==> src/rtl/input_conditioner.sv <==
// Board-pin front end: 2-FF synchronisers and debouncers for the five buttons
// and the DIP switch, press pulses and auto-repeat for the direction buttons.

module ic_debounce #(
    parameter int DEBOUNCE_CYCLES = 330000,
    parameter bit RST_VAL         = 1'b0
) (
    input  logic lcd_clk_33m,
    input  logic rst_n,
    input  logic raw,
    output logic level,
    output logic accept
);
    localparam int CW = $clog2(DEBOUNCE_CYCLES);
    localparam logic [CW-1:0] CNT_MAX = CW'(DEBOUNCE_CYCLES - 1);

    logic          s1, s2;
    logic [CW-1:0] cnt;

    // accept is high in the cycle whose closing edge flips level
    assign accept = (s2 != level) && (cnt == CNT_MAX);

    always_ff @(posedge lcd_clk_33m or negedge rst_n) begin
        if (!rst_n) begin
            s1    <= RST_VAL;
            s2    <= RST_VAL;
            level <= RST_VAL;
            cnt   <= '0;
        end else begin
            s1 <= raw;
            s2 <= s1;
            if (s2 == level) begin
                cnt <= '0;
            end else if (accept) begin
                level <= s2;
                cnt   <= '0;
            end else begin
                cnt <= cnt + 1'b1;
            end
        end
    end
endmodule

module ic_repeat #(
    parameter int REPEAT_DELAY = 16500000,
    parameter int REPEAT_RATE  = 3300000
) (
    input  logic lcd_clk_33m,
    input  logic rst_n,
    input  logic rise,
    input  logic fall,
    output logic pulse
);
    localparam int RMAX = (REPEAT_DELAY > REPEAT_RATE) ? REPEAT_DELAY : REPEAT_RATE;
    localparam int RW   = $clog2(RMAX + 1);
    localparam logic [RW-1:0] DLY_MAX  = RW'(REPEAT_DELAY - 1);
    localparam logic [RW-1:0] RATE_MAX = RW'(REPEAT_RATE - 1);

    typedef enum logic [1:0] {IDLE, DELAY, RATE} state_t;

    state_t        state, state_nxt;
    logic [RW-1:0] cnt, cnt_nxt;
    logic          pulse_nxt;

    always_ff @(posedge lcd_clk_33m or negedge rst_n) begin
        if (!rst_n) begin
            state <= IDLE;
            cnt   <= '0;
            pulse <= 1'b0;
        end else begin
            state <= state_nxt;
            cnt   <= cnt_nxt;
            pulse <= pulse_nxt;
        end
    end

    // A release overrides any repeat that would fall due on the same edge
    always_comb begin
        state_nxt = state;
        cnt_nxt   = cnt + 1'b1;
        pulse_nxt = 1'b0;
        if (fall) begin
            state_nxt = IDLE;
            cnt_nxt   = '0;
        end else begin
            case (state)
                IDLE: begin
                    cnt_nxt = '0;
                    if (rise) state_nxt = DELAY;
                end
                DELAY: begin
                    if (cnt == DLY_MAX) begin
                        state_nxt = RATE;
                        cnt_nxt   = '0;
                        pulse_nxt = 1'b1;
                    end
                end
                RATE: begin
                    if (cnt == RATE_MAX) begin
                        cnt_nxt   = '0;
                        pulse_nxt = 1'b1;
                    end
                end
                default: begin
                    state_nxt = IDLE;
                    cnt_nxt   = '0;
                end
            endcase
        end
    end
endmodule

module input_conditioner #(
    parameter int DEBOUNCE_CYCLES = 330000,
    parameter int REPEAT_DELAY    = 16500000,
    parameter int REPEAT_RATE     = 3300000,
    parameter bit REPEAT_EN       = 1'b1
) (
    input  logic       lcd_clk_33m,
    input  logic       rst_n,
    input  logic       btn_up_raw,
    input  logic       btn_down_raw,
    input  logic       btn_left_raw,
    input  logic       btn_right_raw,
    input  logic       btn_center_raw,
    input  logic [7:0] dip_sw_raw,
    output logic [4:0] btn_level,
    output logic [4:0] btn_pulse,
    output logic [7:0] dip_sw,
    output logic       dip_changed
);
    localparam int NUM_CH = 13;

    logic [NUM_CH-1:0] raw, level, accept;
    logic [4:0]        rise, press_q, rpt;
    logic [3:0]        fall;
    logic              dip_upd;

    // Channels 0..4 are buttons (idle 0), 5..12 are DIP bits (idle 1 = off)
    assign raw = {dip_sw_raw, btn_center_raw, btn_right_raw, btn_left_raw,
                  btn_down_raw, btn_up_raw};

    for (genvar i = 0; i < NUM_CH; i++) begin : g_ch
        ic_debounce #(
            .DEBOUNCE_CYCLES (DEBOUNCE_CYCLES),
            .RST_VAL         ((i >= 5) ? 1'b1 : 1'b0)
        ) u_deb (
            .lcd_clk_33m (lcd_clk_33m),
            .rst_n       (rst_n),
            .raw         (raw[i]),
            .level       (level[i]),
            .accept      (accept[i])
        );
    end

    assign rise = accept[4:0] & ~level[4:0];
    assign fall = accept[3:0] & level[3:0];

    for (genvar i = 0; i < 4; i++) begin : g_rpt
        if (REPEAT_EN) begin : g_on
            ic_repeat #(
                .REPEAT_DELAY (REPEAT_DELAY),
                .REPEAT_RATE  (REPEAT_RATE)
            ) u_rpt (
                .lcd_clk_33m (lcd_clk_33m),
                .rst_n       (rst_n),
                .rise        (rise[i]),
                .fall        (fall[i]),
                .pulse       (rpt[i])
            );
        end else begin : g_off
            assign rpt[i] = 1'b0;
        end
    end
    assign rpt[4] = 1'b0;

    always_ff @(posedge lcd_clk_33m or negedge rst_n) begin
        if (!rst_n) begin
            press_q     <= '0;
            dip_upd     <= 1'b0;
            dip_changed <= 1'b0;
        end else begin
            press_q     <= rise;
            dip_upd     <= |accept[12:5];
            dip_changed <= dip_upd;
        end
    end

    assign btn_level = level[4:0];
    assign btn_pulse = press_q | rpt;
    assign dip_sw    = level[12:5];
endmodule

==> config.mk <==
export PLATFORM = asap7
export DESIGN_NAME = input_conditioner
export DESIGN_NICKNAME = d
export VERILOG_FILES = /design/src/rtl/input_conditioner.sv
export SDC_FILE = /design/constraint.sdc
export NUM_CORES = 1
export LEC_CHECK = 0
export BUFFER_PORTS_ARGS = -buffer_cell BUFx2_ASAP7_75t_R
export CAP_MARGIN = 40
export CORE_AREA = 2.5 2.5 24.3 24.5
export CORNER = WC
export CTS_CLUSTER_SIZE = 14
export DETAILED_ROUTE_END_ITERATION = 16
export DIE_AREA = 0 0 26.8 27
export HOLD_SLACK_MARGIN = 8.0
export PLACE_DENSITY_LB_ADDON = 0.15
export SETUP_SLACK_MARGIN = 30.0
export SYNTH_ARGS = -nofsm -noshare
export SYNTH_HDL_FRONTEND = slang
export SYNTH_SLANG_ARGS = --single-unit
==> constraint.sdc <==
# times in ps, capacitances in fF
create_clock -name lcd_clk_33m -period 1490 [get_ports lcd_clk_33m]
set_clock_uncertainty 10 [all_clocks]
set_input_delay 372.5 -clock lcd_clk_33m [delete_from_list [all_inputs] [get_ports lcd_clk_33m]]
set_output_delay 372.5 -clock lcd_clk_33m [all_outputs]
set_load 2 [all_outputs]
# Word level (Yosys, flattened, before mapping)
# Cells that the tools add are included.
# op_classes
addsub	17
n_eq_ne	67
mux	74
n_bitwise	17
reduce_logical	35
# ops
operator	n
$mux W19	26
$mux W24	12
$add A19 B1 Y19 const B	13
$eq A19 B19 Y1 const B	13
$pmux W24 S2	4
$add A24 B1 Y24 const B	4
$eq A24 B22 Y1 const B	4
$eq A24 B24 Y1 const B	4
$reduce_and A2 Y1	13
$mux W2	12
$pmux W2 S3	4
$eq A1 B1 Y1	13
$logic_and A1 B1 Y1	13
$ne A1 B1 Y1	13
$not A1 Y1	13
$mux W1	12
$ne A3 B2 Y1 const B	4
$ne A3 B3 Y1 const B	4
$reduce_and A3 Y1	4
$eq A2 B1 Y1 const B	4
$eq A2 B2 Y1 const B	4
$logic_not A2 Y1	4
$ne A2 B2 Y1 const B	4
$pmux W1 S2	4
other kinds (5)	5
# word_totals
regBits	401

# Longest topological paths before layout
# Gate-level depths: netlist (run 1).
# logic_depth
word_depth	6
ltp_mapped	9

# Modules after synthesis
# From an unflattened synthesis (run 1), not the netlist that was laid out.
# unflattened
hier_cells	2147
area_unflattened_um2	321.751
# modules_own_cells
module	n_inst	cells_per_inst	area_per_inst_um2	seq_area_each_um2
ic_debounce	13	119	17.788	8.340
ic_repeat (g_rpt[0].g_on.u_rpt ...)	3	143	21.855	10.235
ic_repeat (g_rpt[3].g_on.u_rpt)	1	135	20.295	10.235
input_conditioner	1	36	4.651	2.654

# Worst setup path after synthesis (run 1)
# No wires, ideal clock.
# synth_timing
path_type	reg-to-reg
startpoint	reg g_ch[12].u_deb.cnt[0]
endpoint	reg g_ch[12].u_deb.cnt[18]
setup_ps	33.1
t_arrival_ps	570.0
required_time_ps	1446.9
setup_slack_ps	876.8
stages_incl_launch_ff	8
path_buffers	1
synth_period_minus_slack_ps	613.2
cell_sequence	DFFASRHQNx1 OR4x1 OR5x1 BUFx3 OR5x1 OR5x1 XOR2x2 AND2x4
# synth_between
elab_chain_len	4
word_cells_on_any_way	5
cone_classes	add/sub (1); eq/ne (1); mux (2); reduce/logical (1)
# synth_rtl
item	line_no	source
from (decl)	18	logic [CW-1:0] cnt;
from (signal assigned)	38	cnt <= cnt + 1'b1;
branches (longest 2 deep; another with $add A19 B1 Y19)	n/a	
$mux W19 (*)	34	end else if (accept) begin
$mux W19 (*)	32	if (s2 == level) begin
# Every way passes the cells marked *.
# A chain may end at the register's enable or synchronous reset.

# Worst setup path after layout (run 1)
# layout_timing
startpoint	reg g_ch[3].u_deb.level
endpoint	out btn_level[3]
# layout_rtl
item	line_no	source
from (decl)	11	output logic level,
from (signal assigned)	27	level <= RST_VAL;
from (signal assigned)	35	level <= s2;
to (decl)	127	output logic [4:0] btn_level,
# No word-level cell between the ends.

==> results of run 1 <==
==> power by group through the flow <==
stage | sequential, mW | combinational [mW] | clock, mW
2_1_floorplan | 0.152 | 0.0156 | 0
3_5_place_dp | 0.152 | 0.0218 | 0
3_3_place_gp | 0.152 | 0.0216 | 0
5_1_grt | 0.150 | 0.0237 | 0.221
4_1_cts | 0.150 | 0.0219 | 0.213
6_report | 0.150 | 0.0220 | 0.210
==> cell type report <==
type / count / area, sq um / share of cell area
Tie cell: 401 / 17.5 / 0.0561
Clock inverter: 1 / 0.0875 / 0.000280
Sequential cell: 401 / 152 / 0.486
Inverter: 127 / 5.55 / 0.0178
Multi-Input combinational cell: 1193 / 118 / 0.379
Clock buffer: 37 / 11.1 / 0.0356
Timing Repair Buffer: 38 / 3.09 / 0.00989
Tap cell: 160 / 4.67 / 0.0149
==> worst max-delay path: stages, from the launching register on <==
cell	delay, ps
DFFASRHQNx1	113
INVx1	43
BUFx2	44
==> worst max path at each step <==
stage / slack (ps) / cells after the start / start / end
floorplan: 877 / 7 / g_ch[12].u_deb.cnt[0] / g_ch[12].u_deb.cnt[18]
CTS: 770 / 2 / g_ch[3].u_deb.level / btn_level[3]
global placement: 750 / 3 / rst_n / g_ch[0].u_deb.s1
detailed placement: 750 / 3 / rst_n / g_ch[0].u_deb.s1
global route: 757 / 2 / g_ch[3].u_deb.level / btn_level[3]
finish: 780 / 2 / g_ch[3].u_deb.level / btn_level[3]
==> registers in the layout, indices dropped and copies added (netlist names) <==
signal	flops
g_rpt.g_on.u_rpt.cnt	96
g_ch.u_deb.s2	13
g_ch.u_deb.cnt	247
g_ch.u_deb.s1	13
dip_upd	1
g_rpt.g_on.u_rpt.state	8
g_rpt.g_on.u_rpt.pulse	4
g_ch.u_deb.level	13
press_q	5
dip_changed	1
==> cell families after synthesis <==
| kind of cell | Yosys count | share of synthesized area |
|---|---|---|
| buffers and inverters | 189 | 0.0360 |
| XOR/XNOR | 96 | 0.0550 |
| AND/OR/NAND/NOR | 985 | 0.321 |
| other | 1 | 0.000156 |
| flip-flops | 401 | 0.542 |
| AO/OA/AOI/OAI | 112 | 0.0463 |
==> layer usage <==
metal | wire length, um | vias to the layer above | part of all wire | GRT usage
M5 | 90 | 0 | 0.021 | 0.0147
M1 | - | 6530 | - | -
M6 | 0 | 0 | 0 | 0
M4 | 315 | 81 | 0.073 | 0.0145
M7 | 0 | - | 0 | 0
M3 | 2230 | 755 | 0.52 | 0.146
M2 | 1680 | 9954 | 0.39 | 0.168
==> layout by cell type (no fill, tap or decap), types with 16 or more instances in the layout <==
master / count
XNOR2x2: 20
BUFx16f: 32
AND2x2: 103
AND3x1: 264
INVx1: 127
OAI21x1: 74
NAND2x1: 207
BUFx2: 32
NOR2x1: 17
OR2x2: 75
TIEHIx1: 401
XOR2x2: 73
AND5x1: 16
AND4x1: 59
OR4x1: 70
OR3x1: 130
DFFASRHQNx1: 401
OR5x1: 40
==> impl_metrics.toml, run 1 <==
[sta]
setup_viol = 0
slew_viol_final = 0
post-route-period-util = 0.477
whs_ps = 54.8
fmax_mhz = 1410
fin_crit_ps = 710
hold_viol = 0
rsz0062_at_grt = "false"
finalWorstSetupSlack_ps = 780
setup_tns_ps = 0
slew-limit-headroom = 0.00769
worstMarginPinSlew_ps = 318

[detailed_routing]
first_pass_iters = 4
wl_per_cell_um = 1.83
via_per_inst = 7.35
drt_wl_total_um = 4310
drt-initial-drc-count = 497
drt.antenna.violating_nets = 0
drc = 0
vias = 17300

[layout]
area_delta_synth_final_pct = 11.4
final_nets = 2211
antennaDiodeCount = 0
final-instance-count-excl-fill = 2358
final_area_sq_um = 312
drive_above_1_share = 0.166
n_fill_cell = 2371
fin_util = 0.665

[power]
internal-power_uw = 274
switching_power_uw = 104
comb_power_share = 0.058
power.leakage_nw = 3060
total_power_uw = 381
pwr-share-seq = 0.392
ir_drop_v = 0.00133
clock_power_share = 0.550
swShare = 0.272
power_density_mw_per_mm2 = 1220

[place]
post-place-ws_ps = 750
dp.cells = 2320
placed_area_sq_um = 301
hpwl_um = 2930
io_buffers = 33
place_congestion = 0.540

[global_route]
track_usage = 0.0703
grt_start_max_net_pins = 79
grt_pass1_wl_um = 7270
first_global_vias = 15800
grt.overflow.total = 0

[clock_tree]
htree_levels = 2
ctsHoldBuffers = 0
clkLatencyLatePin_ps = 128
root_buffer = "BUFx8"
cts_buffer_depth = 3
clock_sinks = 401
clk_pin_slew_worst_paths_ps = 17
cts_tree = "done"
cts_resized = 0
postCtsSetupBuffers = 0
cts_made_buffers = 34

[floorplan]
die_y_um = 27
start_util = 0.597
placementRows = 80
io_pins = 34
fp.dieW_um = 26.8
dieArea_sq_um = 724
core_area_sq_um = 470

[min_path]
whs_path_depth = 1
hp-class = "reg2reg"
hp-start = "g_ch[12].u_deb.s1"
hold_end = "g_ch[12].u_deb.s2"

[yosys]
synth_ff_type = "DFFASRHQNx1"
synth_top_area_cell = "DFFASRHQNx1"
ys_types = 31
yosys_warnings = 1
yosysSeqAreaShare = 0.542
yosysTopAreaCellShare = 0.542
yosysMostFrequentCell = "DFFASRHQNx1"
synthTopCellsByCount = "DFFASRHQNx1, AND3x1, NAND2x1, OR3x1, INVx1"
avgSynthCellArea_sq_um = 0.157
syn-instance-count = 1784
synth_seq_cells = 401
synth.top_cells.by_area = "DFFASRHQNx1, AND3x1, NAND2x1, XOR2x2, OR3x1"
synth-async-reset-ratio = 1.00
synth.cell_area_sq_um = 281

[worst_setup_path]
r2r-end = "g_rpt[2].g_on.u_rpt.cnt[18]"
crit_path_max_fanout = 5
crit_path_start_kind = "register"
r2r_start = "g_rpt[2].g_on.u_rpt.cnt[0]"
worst-setup-path-type = "reg2out"
r2r_cells = 6
end_kind = "primary output"
required_ps = 1108
worstPathArrival_ps = 328
ff2ff_setup_slack_ps = 854

[job]
maxCapViolCount = 0

[status]
status = "finished, final reports clean"
Note: power is estimated with default switching activity, not from simulation.
==> run 2: changes to the inputs <==
==> constraint.sdc (replaced) <==
# times in ps, capacitances in fF
create_clock -name lcd_clk_33m -period 690 [get_ports lcd_clk_33m]
set_clock_uncertainty 10 [all_clocks]
set_input_delay 172.5 -clock lcd_clk_33m [delete_from_list [all_inputs] [get_ports lcd_clk_33m]]
set_output_delay 172.5 -clock lcd_clk_33m [all_outputs]
set_load 2 [all_outputs]
==> impl_metrics.toml, run 2 (synthesized netlist as in run 1, its figures left out) <==
[layout]
multi_input_area_sq_um = 118
reg_top3 = "g_ch.u_deb.cnt (247), g_rpt.g_on.u_rpt.cnt (96)"
antennaDiodeCount = 0
n_fill_cell = 2320
final-instance-count-excl-fill = 2370
drive_above_1_share = 0.171
regArea_sq_um = 152
max_flop_register = "g_ch.u_deb.cnt"
area_delta_synth_final_pct = 11.8
final_cell_mix = "DFFASRHQNx1, TIEHIx1, AND3x1"
largest_register_ff_count = 247
final_nets = 2223

[sta]
slew-limit-headroom = 0.167
setup_tns_ps = 0
fmax_mhz = 1590
slew_viol_final = 0
setup_viol = 0
post-route-period-util = 0.911
rsz0062_at_grt = "false"
finalWorstSetupSlack_ps = 61.2
fin_crit_ps = 629
whs_ps = 32.9
worstMarginPinSlew_ps = 266
hold_viol = 0

[global_route]
grt_start_max_net_pins = 80
grt_pass1_wl_um = 7300
track_usage = 0.0703
first_global_vias = 16100
grt.overflow.total = 0

[floorplan]
placementRows = 80
start_util = 0.597
die_y_um = 27
io_pins = 34
dieArea_sq_um = 724
fp.dieW_um = 26.8
core_area_sq_um = 470

[clock_tree]
htree_levels = 2
cts_buffer_depth = 3
cts_resized = 0
cts_tree = "done"
root_buffer = "BUFx8"
cts_made_buffers = 34
clock_sinks = 401
clk_pin_slew_worst_paths_ps = 18
ctsHoldBuffers = 0
postCtsSetupBuffers = 0
clkLatencyLatePin_ps = 131

[min_path]
hp-class = "in2reg"

[detailed_routing]
drt-initial-drc-count = 440
first_pass_iters = 4
via_per_inst = 7.32
drt_wl_total_um = 4300
wl_per_cell_um = 1.81
drc = 0
vias = 17400
drt.antenna.violating_nets = 0

[worst_setup_path]
worst-setup-path-type = "reg2reg"
end_kind = "register"
crit_path_start_kind = "register"
crit_path_max_fanout = 6
worstPathArrival_ps = 709
required_ps = 770
ff2ff_setup_slack_ps = 61

[power]
power.leakage_nw = 3080
ir_drop_v = 0.00303
total_power_uw = 823
power_density_mw_per_mm2 = 2620

[place]
place_congestion = 0.532
io_buffers = 33
hpwl_um = 2940
dp.cells = 2332
post-place-ws_ps = 69.9

[job]
maxCapViolCount = 0

[status]
status = "finished, final reports clean"
-- run 2: routing by layer --
metal	routed length (um)	GRT usage
M2	1660	0.165
M7	0	0
M4	310	0.0169
M3	2240	0.148
M6	0	0
M5	81	0.0116
-- run 2: cell type report --
type,instances,area share
tie,401,0.0559
sequential,401,0.485
tap,160,0.0149
multi-input combinational,1193,0.378
inverter,127,0.0177
timing repair buffer,50,0.0131
clock inverter,1,0.000279
clock buffer,37,0.0355
-- run 2: metrics by stage --
stage | util | instance area, sq um
after floorplan | - | 298
after global placement | 0.643 | 302
after detailed placement | 0.643 | 302
after CTS | 0.667 | 313
after global routing | 0.667 | 313
final | 0.667 | 313
-- run 2: worst paths after layout --
kind	from	to	cells after the start
max in group asynchronous	rst_n	g_rpt[3].g_on.u_rpt.cnt[21]	2
max reg2reg	g_ch[3].u_deb.cnt[0]	g_ch[3].u_deb.cnt[18]	6
min	btn_down_raw	g_ch[1].u_deb.s1	1
min in group asynchronous	rst_n	g_ch[11].u_deb.cnt[7]	1
max	g_ch[3].u_deb.cnt[0]	g_ch[3].u_deb.cnt[18]	6
min reg2reg	dip_upd	dip_changed	1
-- run 2: critical path: stages (launching register included) --
cell and delay, ps:
DFFASRHQNx1 115, OR4x1 92, OR5x1 100, OR5x1 103, OR5x1 87, XOR2x2 55, AND2x2 28
-- run 2: report_power, final --
part | switching (mW) | internal (mW) | total (mW) | leakage [nW]
Combinational | 0.0316 | 0.0123 | 0.0461 | 2090
Clock | 0.188 | 0.266 | 0.455 | 244
Sequential | 0.00676 | 0.315 | 0.322 | 747
Total | 0.226 | 0.593 | 0.823 | 3080
==> run 3: changes to the inputs <==
--- a/config.mk
+++ b/config.mk
@@ -5,13 +5,14 @@
 export SDC_FILE = /design/constraint.sdc
 export NUM_CORES = 1
 export LEC_CHECK = 0
+export ABC_AREA = 1
 export BUFFER_PORTS_ARGS = -buffer_cell BUFx2_ASAP7_75t_R
 export CAP_MARGIN = 40
-export CORE_AREA = 2.5 2.5 24.3 24.5
+export CORE_AREA = 2.5 2.5 26.5 26.7
 export CORNER = WC
 export CTS_CLUSTER_SIZE = 14
 export DETAILED_ROUTE_END_ITERATION = 16
-export DIE_AREA = 0 0 26.8 27
+export DIE_AREA = 0 0 29 29.2
 export HOLD_SLACK_MARGIN = 8.0
 export PLACE_DENSITY_LB_ADDON = 0.15
 export SETUP_SLACK_MARGIN = 30.0
==> impl_metrics.toml, run 3 <==
[layout]
multi_input_area_sq_um = 169
antennaDiodeCount = 0
area_delta_synth_final_pct = 9.76
final_cell_mix = "DFFASRHQNx1, TIEHIx1, NOR2x1"
largest_register_ff_count = 247
final_nets = 2886
reg_top3 = "g_ch.u_deb.cnt (247), g_rpt.g_on.u_rpt.cnt (96)"
final_area_sq_um = 375
n_fill_cell = 2918
fin_util = 0.659
drive_above_1_share = 0.153
regArea_sq_um = 152
max_flop_register = "g_ch.u_deb.cnt"

[sta]
hold_viol = 0
worstMarginPinSlew_ps = 225
fmax_mhz = 1820
setup_tns_ps = 0
finalWorstSetupSlack_ps = 142
post-route-period-util = 0.795
slew-limit-headroom = 0.298
fin_crit_ps = 548
slew_viol_final = 0
setup_viol = 0
rsz0062_at_grt = "false"

[worst_setup_path]
crit_path_cell_trace = "INVx1, BUFx2"
crit_path_start_kind = "register"
end_kind = "primary output"
required_ps = 507
crit_buf_inv = 2
crit_path_max_fanout = 5
cpMaxStageDelayCell = "DFFASRHQNx1"
worstPathArrival_ps = 366
worst-setup-path-type = "reg2out"
slowest_delay_ps = 111
cp_top_family = "buffers and inverters"

[floorplan]
fp.dieW_um = 29
dieArea_sq_um = 847
start_util = 0.601
core_area_sq_um = 568
die_y_um = 29.2
placementRows = 88
io_pins = 34

[detailed_routing]
drt.antenna.violating_nets = 0
routed-wl-m4_um = 371
first_pass_iters = 4
wl_m3_um = 2730
drc = 0
drt-initial-drc-count = 477
drt_wl_total_um = 5220
wl_per_cell_um = 1.71
wl_m2_um = 2020
via_per_inst = 6.76
vias = 20600
highest_layer = "M5"

[clock_tree]
cts_buffer_depth = 3
clock_sinks = 401
clk_pin_slew_worst_paths_ps = 18
clkLatencyLatePin_ps = 129
postCtsSetupBuffers = 0
ctsHoldBuffers = 0
cts_made_buffers = 34
cts_tree = "done"
cts_resized = 0
root_buffer = "BUFx8"
htree_levels = 2

[power]
ir_drop_v = 0.00145
power.leakage_nw = 3570
power_density_mw_per_mm2 = 2200

[yosys]
synth-async-reset-ratio = 1.00
synth.top_cells.by_area = "DFFASRHQNx1, NOR2x1, NAND2x1, INVx1, AND3x1"
yosysSeqAreaShare = 0.445
syn-instance-count = 2438
synth.cell_area_sq_um = 341
synth_ff_type = "DFFASRHQNx1"
synth_top_area_cell = "DFFASRHQNx1"
yosys_warnings = 1
synth_seq_cells = 401
synthTopCellsByCount = "DFFASRHQNx1, NOR2x1, INVx1, NAND2x1, AND3x1"
yosysTopAreaCellShare = 0.445
avgSynthCellArea_sq_um = 0.140
ys_types = 34
yosysMostFrequentCell = "DFFASRHQNx1"

[place]
io_buffers = 33
post-place-ws_ps = 194
hpwl_um = 3880
place_congestion = 0.564
placed_area_sq_um = 364

[status]
status = "finished, final reports clean"

[min_path]
hp-class = "in2reg"

[global_route]
first_global_vias = 19500
grt.overflow.total = 0
grt_pass1_wl_um = 8920
track_usage = 0.0750
grt_start_max_net_pins = 68

[job]
maxCapViolCount = 0
run 3: cell count changes after synthesis, sizes merged, moves of 40 or more:
cell / change
OR2: -62
NAND2: +111
OR5: -40
OR4: -47
NOR2: +385
AND3: -89
INV: +234
NAND3: +86
AOI21: +64
OR3: -78
AO21: +57
run 3: path summary, 6_finish.rpt:
check	depth (start not counted)	endpoint	slack (ps)	startpoint
min reg2reg	1	g_ch[4].u_deb.s2	58	g_ch[4].u_deb.s1
max reg2reg	8	g_rpt[3].g_on.u_rpt.cnt[21]	187	g_rpt[3].g_on.u_rpt.cnt[0]
min	1	g_ch[9].u_deb.s1	34	dip_sw_raw[4]
max	2	btn_level[1]	142	g_ch[1].u_deb.level
max in group asynchronous	2	g_ch[9].u_deb.s1	421	rst_n
min in group asynchronous	1	g_ch[3].u_deb.cnt[5]	50	rst_n
run 3: final cells by class:
cell class / count / area share
multi-input cells: 1624 / 0.450
clock inverters: 1 / 0.000233
repair buffers: 48 / 0.0109
well taps: 176 / 0.0137
tie cells: 401 / 0.0468
flip-flops and latches: 401 / 0.406
inverters: 361 / 0.0426
clock buffers: 37 / 0.0297
run 3: kinds of logic (layout without fill, tap and decap cells):
family,Yosys count,count (layout),synth area share
AOI/OAI and AO/OA,253,253,0.0798
buffers and inverters,412,447,0.0602
xor gates and xnor gates,96,96,0.0451
other,1,401,0.000128
DFF,401,401,0.445
and+or+nand+nor,1275,1275,0.370
run 3: through the flow:
stage               std cells  hold slack [ps]  total power, mW
CTS                      3049             27.1            0.834
finish                   3049             34.0            0.826
floorplan                2838             57.2            0.360
global placement         3011             57.8            0.376
global route             3049             23.2            0.857
detailed placement       3011             58.3            0.376
run 3: report_power, final:
group          internal (mW)  switching (mW)
logic                 0.0116          0.0374
clock network          0.266           0.189
registers              0.314         0.00478
total                  0.592           0.231
run 3: metal layers:
metal	vias to the layer above	global-route usage
M5	0	0.0113
M4	93	0.0140
M6	0	0
M7	-	0
M2	11600	0.178
M1	8107	-
M3	812	0.160
